$ cat config.mk
export PLATFORM = asap7
export DESIGN_NAME = note_scheduler
export DESIGN_NICKNAME = d
export VERILOG_FILES = /design/src/rtl/rhythm_pkg.sv /design/src/rtl/beat_timer.sv /design/src/rtl/note_scheduler.sv
export SDC_FILE = /design/constraint.sdc
export NUM_CORES = 1
export LEC_CHECK = 0
export ABC_AREA = 1
export BUFFER_PORTS_ARGS = -buffer_cell BUFx2_ASAP7_75t_R
export CORE_ASPECT_RATIO = 1.2
export CORE_MARGIN = 1
export CORE_UTILIZATION = 32
export CORNER = TC
export CTS_BUF_LIST = BUFx4_ASAP7_75t_R BUFx8_ASAP7_75t_R BUFx16f_ASAP7_75t_R
export CTS_CLUSTER_SIZE = 40
export DETAILED_ROUTE_END_ITERATION = 8
export PLACE_DENSITY = 0.52
export SLEW_MARGIN = 20
export SYNTH_ARGS = -nofsm -noshare
export SYNTH_HDL_FRONTEND = slang
export SYNTH_HIERARCHICAL = 1
export SYNTH_MINIMUM_KEEP_SIZE = 0
export SYNTH_SLANG_ARGS = --single-unit
export TNS_END_PERCENT = 100
$ cat constraint.sdc
# times in ps, capacitances in fF
create_clock -name i_Clk -period 350 [get_ports i_Clk]
set_input_delay 70 -clock i_Clk [delete_from_list [all_inputs] [get_ports i_Clk]]
set_output_delay 70 -clock i_Clk [all_outputs]
set_load 10 [all_outputs]
$ cat src/rtl/rhythm_pkg.sv
// rhythm_pkg: shared constants, state type and lane shaping helper
// for the rhythm-game note scheduler.
package rhythm_pkg;

  localparam int LANES = 4;

  // Random-word fields: lane pattern and spawn probability.
  localparam int PAT_MSB  = 7;
  localparam int PAT_LSB  = 4;
  localparam int PROB_MSB = 3;
  localparam int PROB_LSB = 0;

  // 5 bits so level 3 (16) beats every 4-bit probability.
  localparam logic [4:0] LVL_THRESH [0:3] = '{
    5'd4, 5'd8, 5'd12, 5'd16
  };

  typedef enum logic [1:0] {
    IDLE = 2'd0,
    RUN  = 2'd1,
    EMIT = 2'd2
  } state_t;

  // Empty pattern falls back to one-hot from the beat index;
  // easy levels keep only the lowest lane.
  function automatic logic [LANES-1:0] shape_lane(
    input logic [LANES-1:0] pat,
    input logic [1:0]       lvl,
    input logic [1:0]       idx
  );
    logic [LANES-1:0] m;
    m = pat;
    if (m == '0)
      m = {{(LANES-1){1'b0}}, 1'b1} << idx;
    if (lvl < 2'd2)
      m = m & (~m + 1'b1);
    return m;
  endfunction

endpackage

$ cat src/rtl/beat_timer.sv
// beat_timer: free-running beat counter with clear and enable.
// Ports: clk, rst (sync), clr, en in; tick out while count is last.
module beat_timer #(
  parameter int CLK_PER_BEAT = 25_000_000,
  parameter int CNT_W        = 25
) (
  input  logic clk,
  input  logic rst,
  input  logic clr,
  input  logic en,
  output logic tick
);

  localparam logic [CNT_W-1:0] LAST = CNT_W'(CLK_PER_BEAT - 1);

  logic [CNT_W-1:0] cnt;

  always_ff @(posedge clk) begin
    if (rst || clr)
      cnt <= '0;
    else if (en)
      cnt <= (cnt == LAST) ? '0 : cnt + 1'b1;
  end

  assign tick = en && (cnt == LAST);

endmodule

$ cat src/rtl/note_scheduler.sv
// note_scheduler: beat-synchronous note spawner with valid/ready out.
// In: i_Clk, i_Rst, i_Start, i_Stop, i_Level, i_Rand, i_Note_Ready.
// Out: o_Note_Valid, o_Note_Lane, o_Beat_Idx, o_Busy, o_Drop.
module note_scheduler
  import rhythm_pkg::*;
#(
  parameter int CLK_PER_BEAT = 25_000_000,
  parameter int CNT_W        = 25
) (
  input  logic             i_Clk,
  input  logic             i_Rst,
  input  logic             i_Start,
  input  logic             i_Stop,
  input  logic [1:0]       i_Level,
  input  logic [7:0]       i_Rand,
  output logic             o_Note_Valid,
  input  logic             i_Note_Ready,
  output logic [LANES-1:0] o_Note_Lane,
  output logic [7:0]       o_Beat_Idx,
  output logic             o_Busy,
  output logic             o_Drop
);

  state_t           state;
  state_t           state_nxt;
  logic             tick;
  logic             tmr_clr;
  logic             tmr_en;
  logic             xfer;
  logic             spawn;
  logic [7:0]       idx_nxt;
  logic [LANES-1:0] lane_nxt;

  assign tmr_clr = (state == IDLE) || i_Stop;
  assign tmr_en  = (state != IDLE);

  beat_timer #(
    .CLK_PER_BEAT (CLK_PER_BEAT),
    .CNT_W        (CNT_W)
  ) u_timer (
    .clk  (i_Clk),
    .rst  (i_Rst),
    .clr  (tmr_clr),
    .en   (tmr_en),
    .tick (tick)
  );

  // Beat evaluation; lane uses the index after this tick's increment.
  always_comb begin
    xfer     = o_Note_Valid & i_Note_Ready;
    idx_nxt  = o_Beat_Idx + 8'd1;
    spawn    = {1'b0, i_Rand[PROB_MSB:PROB_LSB]}
               < LVL_THRESH[i_Level];
    lane_nxt = shape_lane(i_Rand[PAT_MSB:PAT_LSB],
                          i_Level, idx_nxt[1:0]);
  end

  always_ff @(posedge i_Clk) begin
    if (i_Rst)
      state <= IDLE;
    else
      state <= state_nxt;
  end

  always_comb begin
    state_nxt = state;
    unique case (state)
      IDLE: if (i_Start) state_nxt = RUN;
      RUN:  if (tick && spawn) state_nxt = EMIT;
      EMIT: begin
        if (tick)
          state_nxt = spawn ? EMIT : RUN;
        else if (xfer)
          state_nxt = RUN;
      end
      default: state_nxt = IDLE;
    endcase
    if (i_Stop)
      state_nxt = IDLE;
  end

  always_comb begin
    o_Busy = (state != IDLE);
  end

  // A tick in EMIT without a same-cycle transfer discards the note.
  always_ff @(posedge i_Clk) begin
    if (i_Rst || i_Stop) begin
      o_Note_Valid <= 1'b0;
      o_Note_Lane  <= '0;
      o_Beat_Idx   <= 8'd0;
      o_Drop       <= 1'b0;
    end else begin
      o_Drop <= tick && (state == EMIT) && !xfer;
      if (tick) begin
        o_Beat_Idx   <= idx_nxt;
        o_Note_Valid <= spawn;
        if (spawn)
          o_Note_Lane <= lane_nxt;
      end else if (xfer) begin
        o_Note_Valid <= 1'b0;
      end
    end
  end

endmodule

==> flow_metrics.tcl, run 1 <==
set metrics [dict create \
    port_buffers 27 \
    core_area_um2 120 \
    vias_per_cell 5.48 \
    timing.rr.end "state[1]" \
    drc 0 \
    worstMarginPinSlew_ps 93.4 \
    rows 44 \
    nNetsFinal 379 \
    htree_levels 2 \
    ys_types 34 \
    grt_pass1_vias 2503 \
    final_common_cell "INVx1" \
    numCtsBuffers 5 \
    ir_worst_vdd_mv 2.09 \
    cts_root_buf "BUFx4" \
    path_depth 12 \
    ff2ff_path_depth 12 \
    final.setup.tns_ps 0 \
    cp_top_family "simple AND/OR/NAND/NOR gates" \
    p_comb_frac 0.066 \
    antennaDiodeCount 0 \
    clkTransAtPathRegs_ps 27 \
    timing.hold.ws_ps 32.2 \
    cts_buffer_depth 2 \
    place_area_um2 45.1 \
    hold_end "o_Note_Lane[1]" \
    cts_sinks 41 \
    r2r_start "u_timer/cnt[19]" \
    grt_pass1_wl_mm 1.15 \
    syn_nets 331 \
    drive_gt1_frac 0.359 \
    postSynthAreaPerCell_um2 0.125 \
    routabilityCongestion 0.507 \
    wl_per_cell_um 1.53 \
    most-common-layout-cells "46 x INVx1, 45 x NOR2x1, 41 x DFFHQNx1" \
    cts_tree "done" \
    drv_cap 0 \
    crit_required_ps 395 \
    seq_area_frac_synth 0.302 \
    hold_depth 3 \
    ios 30 \
    synthCells 316 \
    pwr-share-clk 0.387 \
    setup_viol 0 \
    grt_max_degree 14 \
    synth-seq-cells 41 \
    slew_viol_final 0 \
    critPathMaxStageDelay_ps 66 \
    rsz0062_at_grt "false" \
    drt_wl_total_um 692 \
    grt.overflow.total 0 \
    post-cts-setup-buffers 0 \
    wl_m4_um 29 \
    drtAntennaViolNets 0 \
    p_sw_uw 62.3 \
    min_period_over_period 0.918 \
    hold_viol_final 0 \
    drt-m2-wl_um 273 \
    fin_crit_ps 321 \
    drt-pass1-iter-count 3 \
    synth_area_um2 39.6 \
    die_h_um 14.2 \
    skew_ps 3.53 \
    dieArea_um2 172 \
    p_int_uw 191 \
    slew-limit-headroom 0.708 \
    clk_latency_ps 58 \
    r2r_slack_ps 29 \
    dp_hpwl_um 577 \
    hp-start "i_Level[1]" \
    syn_to_final_growth_pct 16.4 \
    cp-end-kind "flop" \
    power_switching_share 0.246 \
    grt_usage 0.0526 \
    yosys_most_used_dff "DFFHQNx1" \
    leakage_nw 39.4 \
    maxClockFrequency_mhz 3110 \
    wl_m3_um 367 \
    start_util 0.330 \
    hp-class "in -> reg" \
    synth_comb_area_leader "simple AND/OR/NAND/NOR gates" \
    cp_slowest_cell "DFFHQNx1" \
    worstSetupStartpointType "flop" \
    cp.arrival_ps 366 \
    outcome "complete, no violations" \
    power_density_mw_per_mm2 5500 \
    critPathKind "reg -> reg" \
    cp_max_fo 6 \
    drt-initial-drc-count 15 \
    dieWidth_um 12.2 \
    synth-simple-area-share 0.441 \
    yosys_warnings 33 \
    path_buf_inv 3 \
    fin_area_um2 46.0 \
    cp_cell_sequence "NOR2x1 -> NAND2x2 -> INVx1 -> AND4x1 -> AND3x2 -> INVx2 -> AOI21x1 -> AND2x4 -> INVx2 -> OAI21x1 -> NAND2x1 -> AOI21x1" \
    p_seq_frac 0.547 \
    synth_compound_area_frac 0.136 \
    synth_xor_area_frac 0.0365 \
    synth_fa_ha_area_frac 0 \
    vias 2483 \
    synthArstFlopShare 0 \
]
-- area by class of cell --
cell class,instances,area [um2]
fill,601,73.9
multi-input combinational,216,24.4
sequential,41,12.0
timing repair buffer,46,3.63
tap,88,2.57
inverter,54,2.54
clock buffer,7,0.860
clock inverter,1,0.117
-- state kept, by name, summed over array words and instances, names as in the netlist --
name          cells
o_Note_Valid      1
state             2
o_Drop            1
o_Beat_Idx        8
o_Note_Lane       4
u_timer/cnt      25
-- worst max-delay path by stage --
stage	slack [ps]	from	to
finish	29	u_timer/cnt[19]	state[1]
floorplan	7	state[0]	state[1]
CTS	14	u_timer/cnt[19]	state[1]
detailed placement	15	u_timer/cnt[19]	o_Note_Lane[3]
global placement	17	u_timer/cnt[19]	state[1]
global route	14	u_timer/cnt[19]	state[1]
-- synthesized netlist by cell type (2+ instances only) --
cell / number / area [um2]
AND2x4: 3 / 0.437
XOR2x2: 7 / 1.12
OA21x2: 6 / 0.612
OR3x1: 4 / 0.350
NAND2x2: 6 / 0.875
AOI21x1: 10 / 1.17
BUFx6f: 3 / 0.437
OA211x2: 4 / 0.467
AND3x2: 2 / 0.204
NAND2x1: 31 / 2.71
XNOR2x2: 2 / 0.321
AO21x1: 9 / 0.787
INVx4: 2 / 0.175
INVx2: 6 / 0.350
DFFHQNx1: 41 / 12.0
AND2x2: 10 / 0.875
OR2x2: 2 / 0.175
NOR3x2: 2 / 0.583
INVx1: 46 / 2.01
NAND3x2: 3 / 0.875
NOR3x1: 4 / 0.642
NOR2x1: 45 / 3.94
NOR2x2: 19 / 2.77
NAND3x1: 4 / 0.642
OAI21x1: 14 / 1.63
AOI211x1: 3 / 0.525
AND3x1: 19 / 1.66
AND4x1: 3 / 0.306
-- worst min-delay path: cells and delay by family --
kind	cells	cell delay, ps
buffers and inverters	1	17
AOI/OAI and AO/OA	2	21
-- power groups by stage --
stage          sequential [mW]  combinational [mW]  clock (mW)
2_1_floorplan            0.144              0.0122           0
3_3_place_gp             0.144              0.0169           0
3_5_place_dp             0.144              0.0169           0
4_1_cts                  0.138              0.0170       0.101
5_1_grt                  0.138              0.0177       0.104
6_report                 0.138              0.0167      0.0979
-- timing repair --
item / 4_1_cts / 5_1_grt
endpoints found under the hold margin: 0 / 0
hold buffers: 0 / 0
endpoints found under the setup margin: 0 / 2
resized for setup: 0 / 1
-- metal layers --
metal / GRT usage / share of wire
M2: 0.106 / 0.39
M3: 0.115 / 0.53
M4: 0.0141 / 0.042
M5: 0.0186 / 0.030
M6: 0 / 0
M7: 0 / 0
-- metrics by stage --
step	instances	util	setup WS [ps]	power [mW]
after CTS	453	0.384	14.4	0.257
final	453	0.384	28.9	0.253
after global routing	453	0.384	13.6	0.260
after global placement	445	0.376	17.5	0.161
after floorplan	316	-	6.51	0.157
after detailed placement	445	0.376	15.1	0.161
-- kinds of logic after synthesis --
group           count (synthesis)
buf+inv                        59
xor+xnor                        9
simple gates                  160
flops                          41
compound gates                 47
Power figures use the tool's default switching activity.
==> inputs of run 2 (changes only) <==
PLACE_DENSITY = 0.53   (was 0.52)
SYNTH_HIERARCHICAL = default   (was 1)
SYNTH_MINIMUM_KEEP_SIZE = default   (was 0)
==> run 2 against run 1 <==
Synthesized cell count is 0.95% lower. Hold slack better by 17 ps. Sequential cell count stayed put. Combinational power is 18% lower.
==> flow_metrics.tcl, run 2 <==
set metrics [dict create \
    outcome "complete, no violations" \
    path_buf_inv 2 \
    clk_latency_ps 56 \
    fin_area_um2 43.3 \
    timing.rr.end "u_timer.cnt[14]" \
    post-cts-setup-buffers 0 \
    worstMarginPinSlew_ps 130 \
    hold_depth 4 \
    cts_root_buf "BUFx4" \
    synth_top_cells_by_count "49 x INVx1, 49 x NOR2x1, 41 x DFFHQNx1" \
    syn_nets 328 \
    cp-end-kind "primary output" \
    drtAntennaViolNets 0 \
    largest_register "u_timer.cnt" \
    synthCells 313 \
    reg_top3 "u_timer.cnt x25, o_Beat_Idx x8, o_Note_Lane x4" \
    ios 30 \
    dieWidth_um 12.0 \
    grt.overflow.total 0 \
    fin_crit_ps 323 \
    p_comb_frac 0.058 \
    wl_per_cell_um 1.50 \
    largest_register_ffs 25 \
    hp-start "i_Note_Ready" \
    core_area_um2 115 \
    drt-pass1-iter-count 2 \
    skew_ps 3.33 \
    leakage_nw 34.8 \
    synth-seq-cells 41 \
    numCtsBuffers 5 \
    hp-class "in -> reg" \
    seq_area_frac_synth 0.314 \
    clkTransAtPathRegs_ps 24 \
    dieArea_um2 167 \
    p_int_uw 184 \
    cp_cell_sequence "NAND2x1 -> BUFx3 -> BUFx2" \
    worstSetupStartpointType "flop" \
    most-common-layout-cells "49 x INVx1, 49 x NOR2x1, 41 x DFFHQNx1" \
    p_seq_frac 0.584 \
    finalPower_uw 237 \
    htree_levels 2 \
    hold_viol_final 0 \
    vias_per_cell 5.59 \
    r2r_slack_ps 66 \
    wl_m3_um 327 \
    drc 0 \
    cts_buffer_depth 2 \
    drt-initial-drc-count 24 \
    critPathKind "reg -> out" \
    slew_viol_final 0 \
    fillers 604 \
    synth.largest_area_cell "DFFHQNx1" \
    cp_slowest_cell "DFFHQNx1" \
    yosys_warnings 1 \
    routed.top_layer "M5" \
    place_area_um2 42.5 \
    setup_viol 0 \
    die_h_um 13.9 \
    cp_max_fo 8 \
    netlist.area_leader.share 0.314 \
    grt_pass1_wl_mm 1.07 \
    pwr-share-clk 0.359 \
    cts_resized 0 \
    cts_sinks 41 \
    slew-limit-headroom 0.595 \
    final.setup.tns_ps 0 \
    rows 43 \
    grt_max_degree 12 \
    antennaDiodeCount 0 \
    syn_to_final_growth_pct 13.8 \
    dp_hpwl_um 531 \
    ys_types 29 \
    cts_hold_buf 0 \
    min_period_over_period 0.922 \
    rsz0062_at_grt "false" \
    drive_gt1_frac 0.239 \
    ir_worst_vdd_mv 2.41 \
    cts_tree "done" \
    ff2ff_path_depth 6 \
    grt_pass1_vias 2364 \
    r2r_start "state[0]" \
    start_util 0.332 \
    maxClockFrequency_mhz 3100 \
    p_sw_uw 53.1 \
    synthTopCellsByArea "DFFHQNx1 31%, NOR2x1 11%, NAND2x1 6.7%, AOI21x1 6.1%, INVx1 5.6%" \
    yosys_most_used_dff "DFFHQNx1" \
    synth_area_um2 38.1 \
    synthArstFlopShare 0 \
    port_buffers 27 \
    critPathMaxStageDelay_ps 69 \
    power_switching_share 0.224 \
    wl_m4_um 35 \
    cp_top_family "buffers and inverters" \
    grt_usage 0.0501 \
    routabilityCongestion 0.530 \
    postSynthAreaPerCell_um2 0.122 \
    drt-m2-wl_um 271 \
    post-place-ws_ps 62.2 \
    power_density_mw_per_mm2 5470 \
    worst_slack_ps 27.2 \
    nNetsFinal 361 \
    hold_end "o_Note_Valid" \
    cp.arrival_ps 253 \
    crit_required_ps 280 \
    vias 2420 \
    drv_cap 0 \
    drt_wl_total_um 648 \
]
==> run 2: cell count changes in the layout (fill, tap and decap cells not counted), moves of 3 or more <==
cell	previous run	this run
AND3x1	18	24
AOI21x1	10	20
INVx2	6	1
AND2x4	3	0
NOR3x1	4	8
NOR2x2	19	10
BUFx3	19	2
NAND3x1	4	10
NOR2x1	45	49
AO21x1	9	15
BUFx4	5	8
OA211x2	4	0
INVx1	46	49
==> run 2: metrics by stage <==
step / instances / hold slack (ps) / utilization
floorplan: 313 / 57.3 / -
global placement: 425 / 59.8 / 0.370
detailed placement: 425 / 60.0 / 0.370
CTS: 433 / 47.9 / 0.377
global route: 433 / 48.7 / 0.377
finish: 433 / 49.0 / 0.377
==> run 2: layout make-up <==
| type | instances | area [um2] | area share |
|---|---|---|---|
| Clock buffer | 8 | 0.816 | 0.0189 |
| Inverter | 52 | 2.36 | 0.0546 |
| Multi-Input combinational cell | 217 | 23.5 | 0.543 |
| Sequential cell | 41 | 12.0 | 0.276 |
| Tap cell | 86 | 2.51 | 0.0579 |
| Timing Repair Buffer | 29 | 2.14 | 0.0495 |
==> run 2: power groups by stage <==
stage / clock [mW] / sequential (mW) / combinational (mW)
6_report: 0.0850 / 0.138 / 0.0137
5_1_grt: 0.0920 / 0.138 / 0.0145
4_1_cts: 0.0880 / 0.138 / 0.0139
3_5_place_dp: 0 / 0.144 / 0.0138
3_3_place_gp: 0 / 0.144 / 0.0138
2_1_floorplan: 0 / 0.144 / 0.00919
==> run 2: worst reg2reg max path, stage by stage, from the launching register on <==
cell	delay, ps
DFFHQNx1	69
NAND2x1	45
AND2x2	45
INVx1	37
NOR2x2	36
INVx4	22
AOI211x1	17
==> run 2: how the worst max path moves through the flow <==
| stage | from | to | depth (start not counted) |
|---|---|---|---|
| 3_5_place_dp | state[0] | u_timer.cnt[14] | 6 |
| 3_3_place_gp | state[0] | u_timer.cnt[14] | 6 |
| 5_1_grt | state[0] | o_Busy | 3 |
| 6_report | state[0] | o_Busy | 3 |
| 4_1_cts | state[0] | o_Busy | 3 |
| 2_1_floorplan | u_timer.cnt[0] | u_timer.cnt[15] | 7 |
==> run 2: routing by layer <==
| metal | vias to the layer above | track usage |
|---|---|---|
| M7 | - | 0 |
| M6 | 0 | 0 |
| M5 | 0 | 0.0138 |
| M4 | 11 | 0.0158 |
| M3 | 46 | 0.105 |
| M2 | 1311 | 0.108 |
| M1 | 1052 | - |
==> run 2: cell families after synthesis <==
group,after synthesis,synth area share
flops,41,0.314
buf+inv,55,0.0682
compound gates,52,0.148
simple gates,154,0.424
fa+ha+maj,1,0.00345
xor+xnor,10,0.0425
==> inputs of run 3 (changes only) <==
PLACE_DENSITY = default   (was 0.53)
PLACE_DENSITY_LB_ADDON = 0.08   (was default)
==> run 3 against run 2 <==
Register-to-register slack improved by 2 ps. Sequential power hardly changed. Final cell count is the same. Critical endpoint unchanged. Highest routed layer unchanged. Sequential cell count is the same. Critical path depth is the same.
==> flow_metrics.tcl, run 3 (synthesis gave the netlist of run 2 again) <==
set metrics [dict create \
    critPathMaxStageDelay_ps 69 \
    skew_ps 3.03 \
    cts_root_buf "BUFx4" \
    leakage_nw 34.9 \
    grt_pass1_vias 2453 \
    antennaDiodeCount 0 \
    drt-initial-drc-count 30 \
    core_area_um2 115 \
    clkTransAtPathRegs_ps 24 \
    syn_to_final_growth_pct 13.9 \
    reg_top3 "u_timer.cnt x25, o_Beat_Idx x8, o_Note_Lane x4" \
    numCtsBuffers 5 \
    grt_max_degree 12 \
    cts_resized 0 \
    cp_cell_sequence "NAND2x1 -> BUFx3 -> BUFx2" \
    routed.top_layer "M5" \
    setup_viol 0 \
    vias_per_cell 5.52 \
    cp_max_fo 10 \
    rows 43 \
    drive_gt1_frac 0.239 \
    dieArea_um2 167 \
    grt_usage 0.0529 \
    worstSetupStartpointType "flop" \
    cp.arrival_ps 252 \
    start_util 0.332 \
    drt_wl_total_um 673 \
    worstMarginPinSlew_ps 83.7 \
    wl_m3_um 346 \
    r2r_start "state[0]" \
    most-common-layout-cells "49 x INVx1, 49 x NOR2x1, 41 x DFFHQNx1" \
    outcome "complete, no violations" \
    routabilityCongestion 0.513 \
    wl_per_cell_um 1.55 \
    min_period_over_period 0.920 \
    wl_m4_um 29 \
    vias 2392 \
    hp-class "in -> reg" \
    htree_levels 2 \
    cts_buffer_depth 2 \
    drt-m2-wl_um 279 \
    largest_register "u_timer.cnt" \
    cts_sinks 41 \
    ios 30 \
    cts_tree "done" \
    rsz0062_at_grt "false" \
    drtAntennaViolNets 0 \
    fin_crit_ps 322 \
    timing.hold.ws_ps 48.2 \
    largest_register_ffs 25 \
    slew_viol_final 0 \
    final.setup.tns_ps 0 \
    cp_top_family "buffers and inverters" \
    ir_worst_vdd_mv 2.09 \
    power_density_mw_per_mm2 5480 \
    finish.utilization 0.378 \
    cts_hold_buf 0 \
    drv_cap 0 \
    hold_viol_final 0 \
    path_buf_inv 2 \
    port_buffers 27 \
    crit_required_ps 280 \
    dieWidth_um 12.0 \
    cp-end-kind "primary output" \
    grt.overflow.total 0 \
    cp_slowest_cell "DFFHQNx1" \
    clk_latency_ps 56 \
    nNetsFinal 362 \
    post-cts-setup-buffers 0 \
    maxClockFrequency_mhz 3110 \
    drt-pass1-iter-count 3 \
    hp-start "i_Note_Ready" \
    grt_pass1_wl_mm 1.11 \
    critPathLaunch "state[0]" \
    slew-limit-headroom 0.739 \
    dp_hpwl_um 549 \
    critPathKind "reg -> out" \
    die_h_um 13.9 \
    drc 0 \
]
run 3: cell types whose count changed in the layout (fill, tap and decap cells not counted):
cell,change
BUFx8,+1
BUFx4,-2
BUFx3,+1
run 3: where the power goes:
part | internal, mW | switching, mW | total, mW
Combinational | 0.00521 | 0.00880 | 0.0140
Sequential | 0.138 | 0.000359 | 0.138
Clock | 0.0405 | 0.0448 | 0.0853
run 3: final cells by class:
type | instances | area, um2
Timing Repair Buffer | 30 | 2.23
Tap cell | 86 | 2.51
Sequential cell | 41 | 12.0
Multi-Input combinational cell | 217 | 23.5
Clock buffer | 7 | 0.787
Inverter | 52 | 2.36
Fill cell | 615 | 71.4
run 3: final timing paths:
path	end	slack (ps)	depth (start not counted)
setup / recovery	o_Busy	28	3
hold / removal	o_Note_Valid	48	4
setup reg to reg	u_timer.cnt[14]	68	6
hold reg to reg	u_timer.cnt[13]	61	1
run 3: through the flow:
| step | setup slack, ps | power (mW) | instances | area, um2 |
|---|---|---|---|---|
| 3_5_place_dp | 64.2 | 0.158 | 426 | 42.6 |
| 4_1_cts | 26.1 | 0.241 | 433 | 43.3 |
| 2_1_floorplan | 97.4 | 0.153 | 313 | 38.1 |
| 3_3_place_gp | 62.6 | 0.159 | 426 | 42.6 |
| 5_1_grt | 18.0 | 0.245 | 433 | 43.3 |
| 6_report | 28.0 | 0.238 | 433 | 43.3 |
run 3: worst min-delay path: cells and delay by family:
| kind | cells | cell delay (ps) |
|---|---|---|
| AND/OR/NAND/NOR | 1 | 18 |
| AO/OA/AOI/OAI | 1 | 9 |
| buffers and inverters | 2 | 23 |
run 3: per-layer routing:
| layer | vias up | GRT usage |
|---|---|---|
| M1 | 1053 | - |
| M6 | 0 | 0 |
| M2 | 1268 | 0.112 |
| M3 | 56 | 0.111 |
| M7 | - | 0 |
| M5 | 0 | 0.0177 |
| M4 | 15 | 0.0153 |
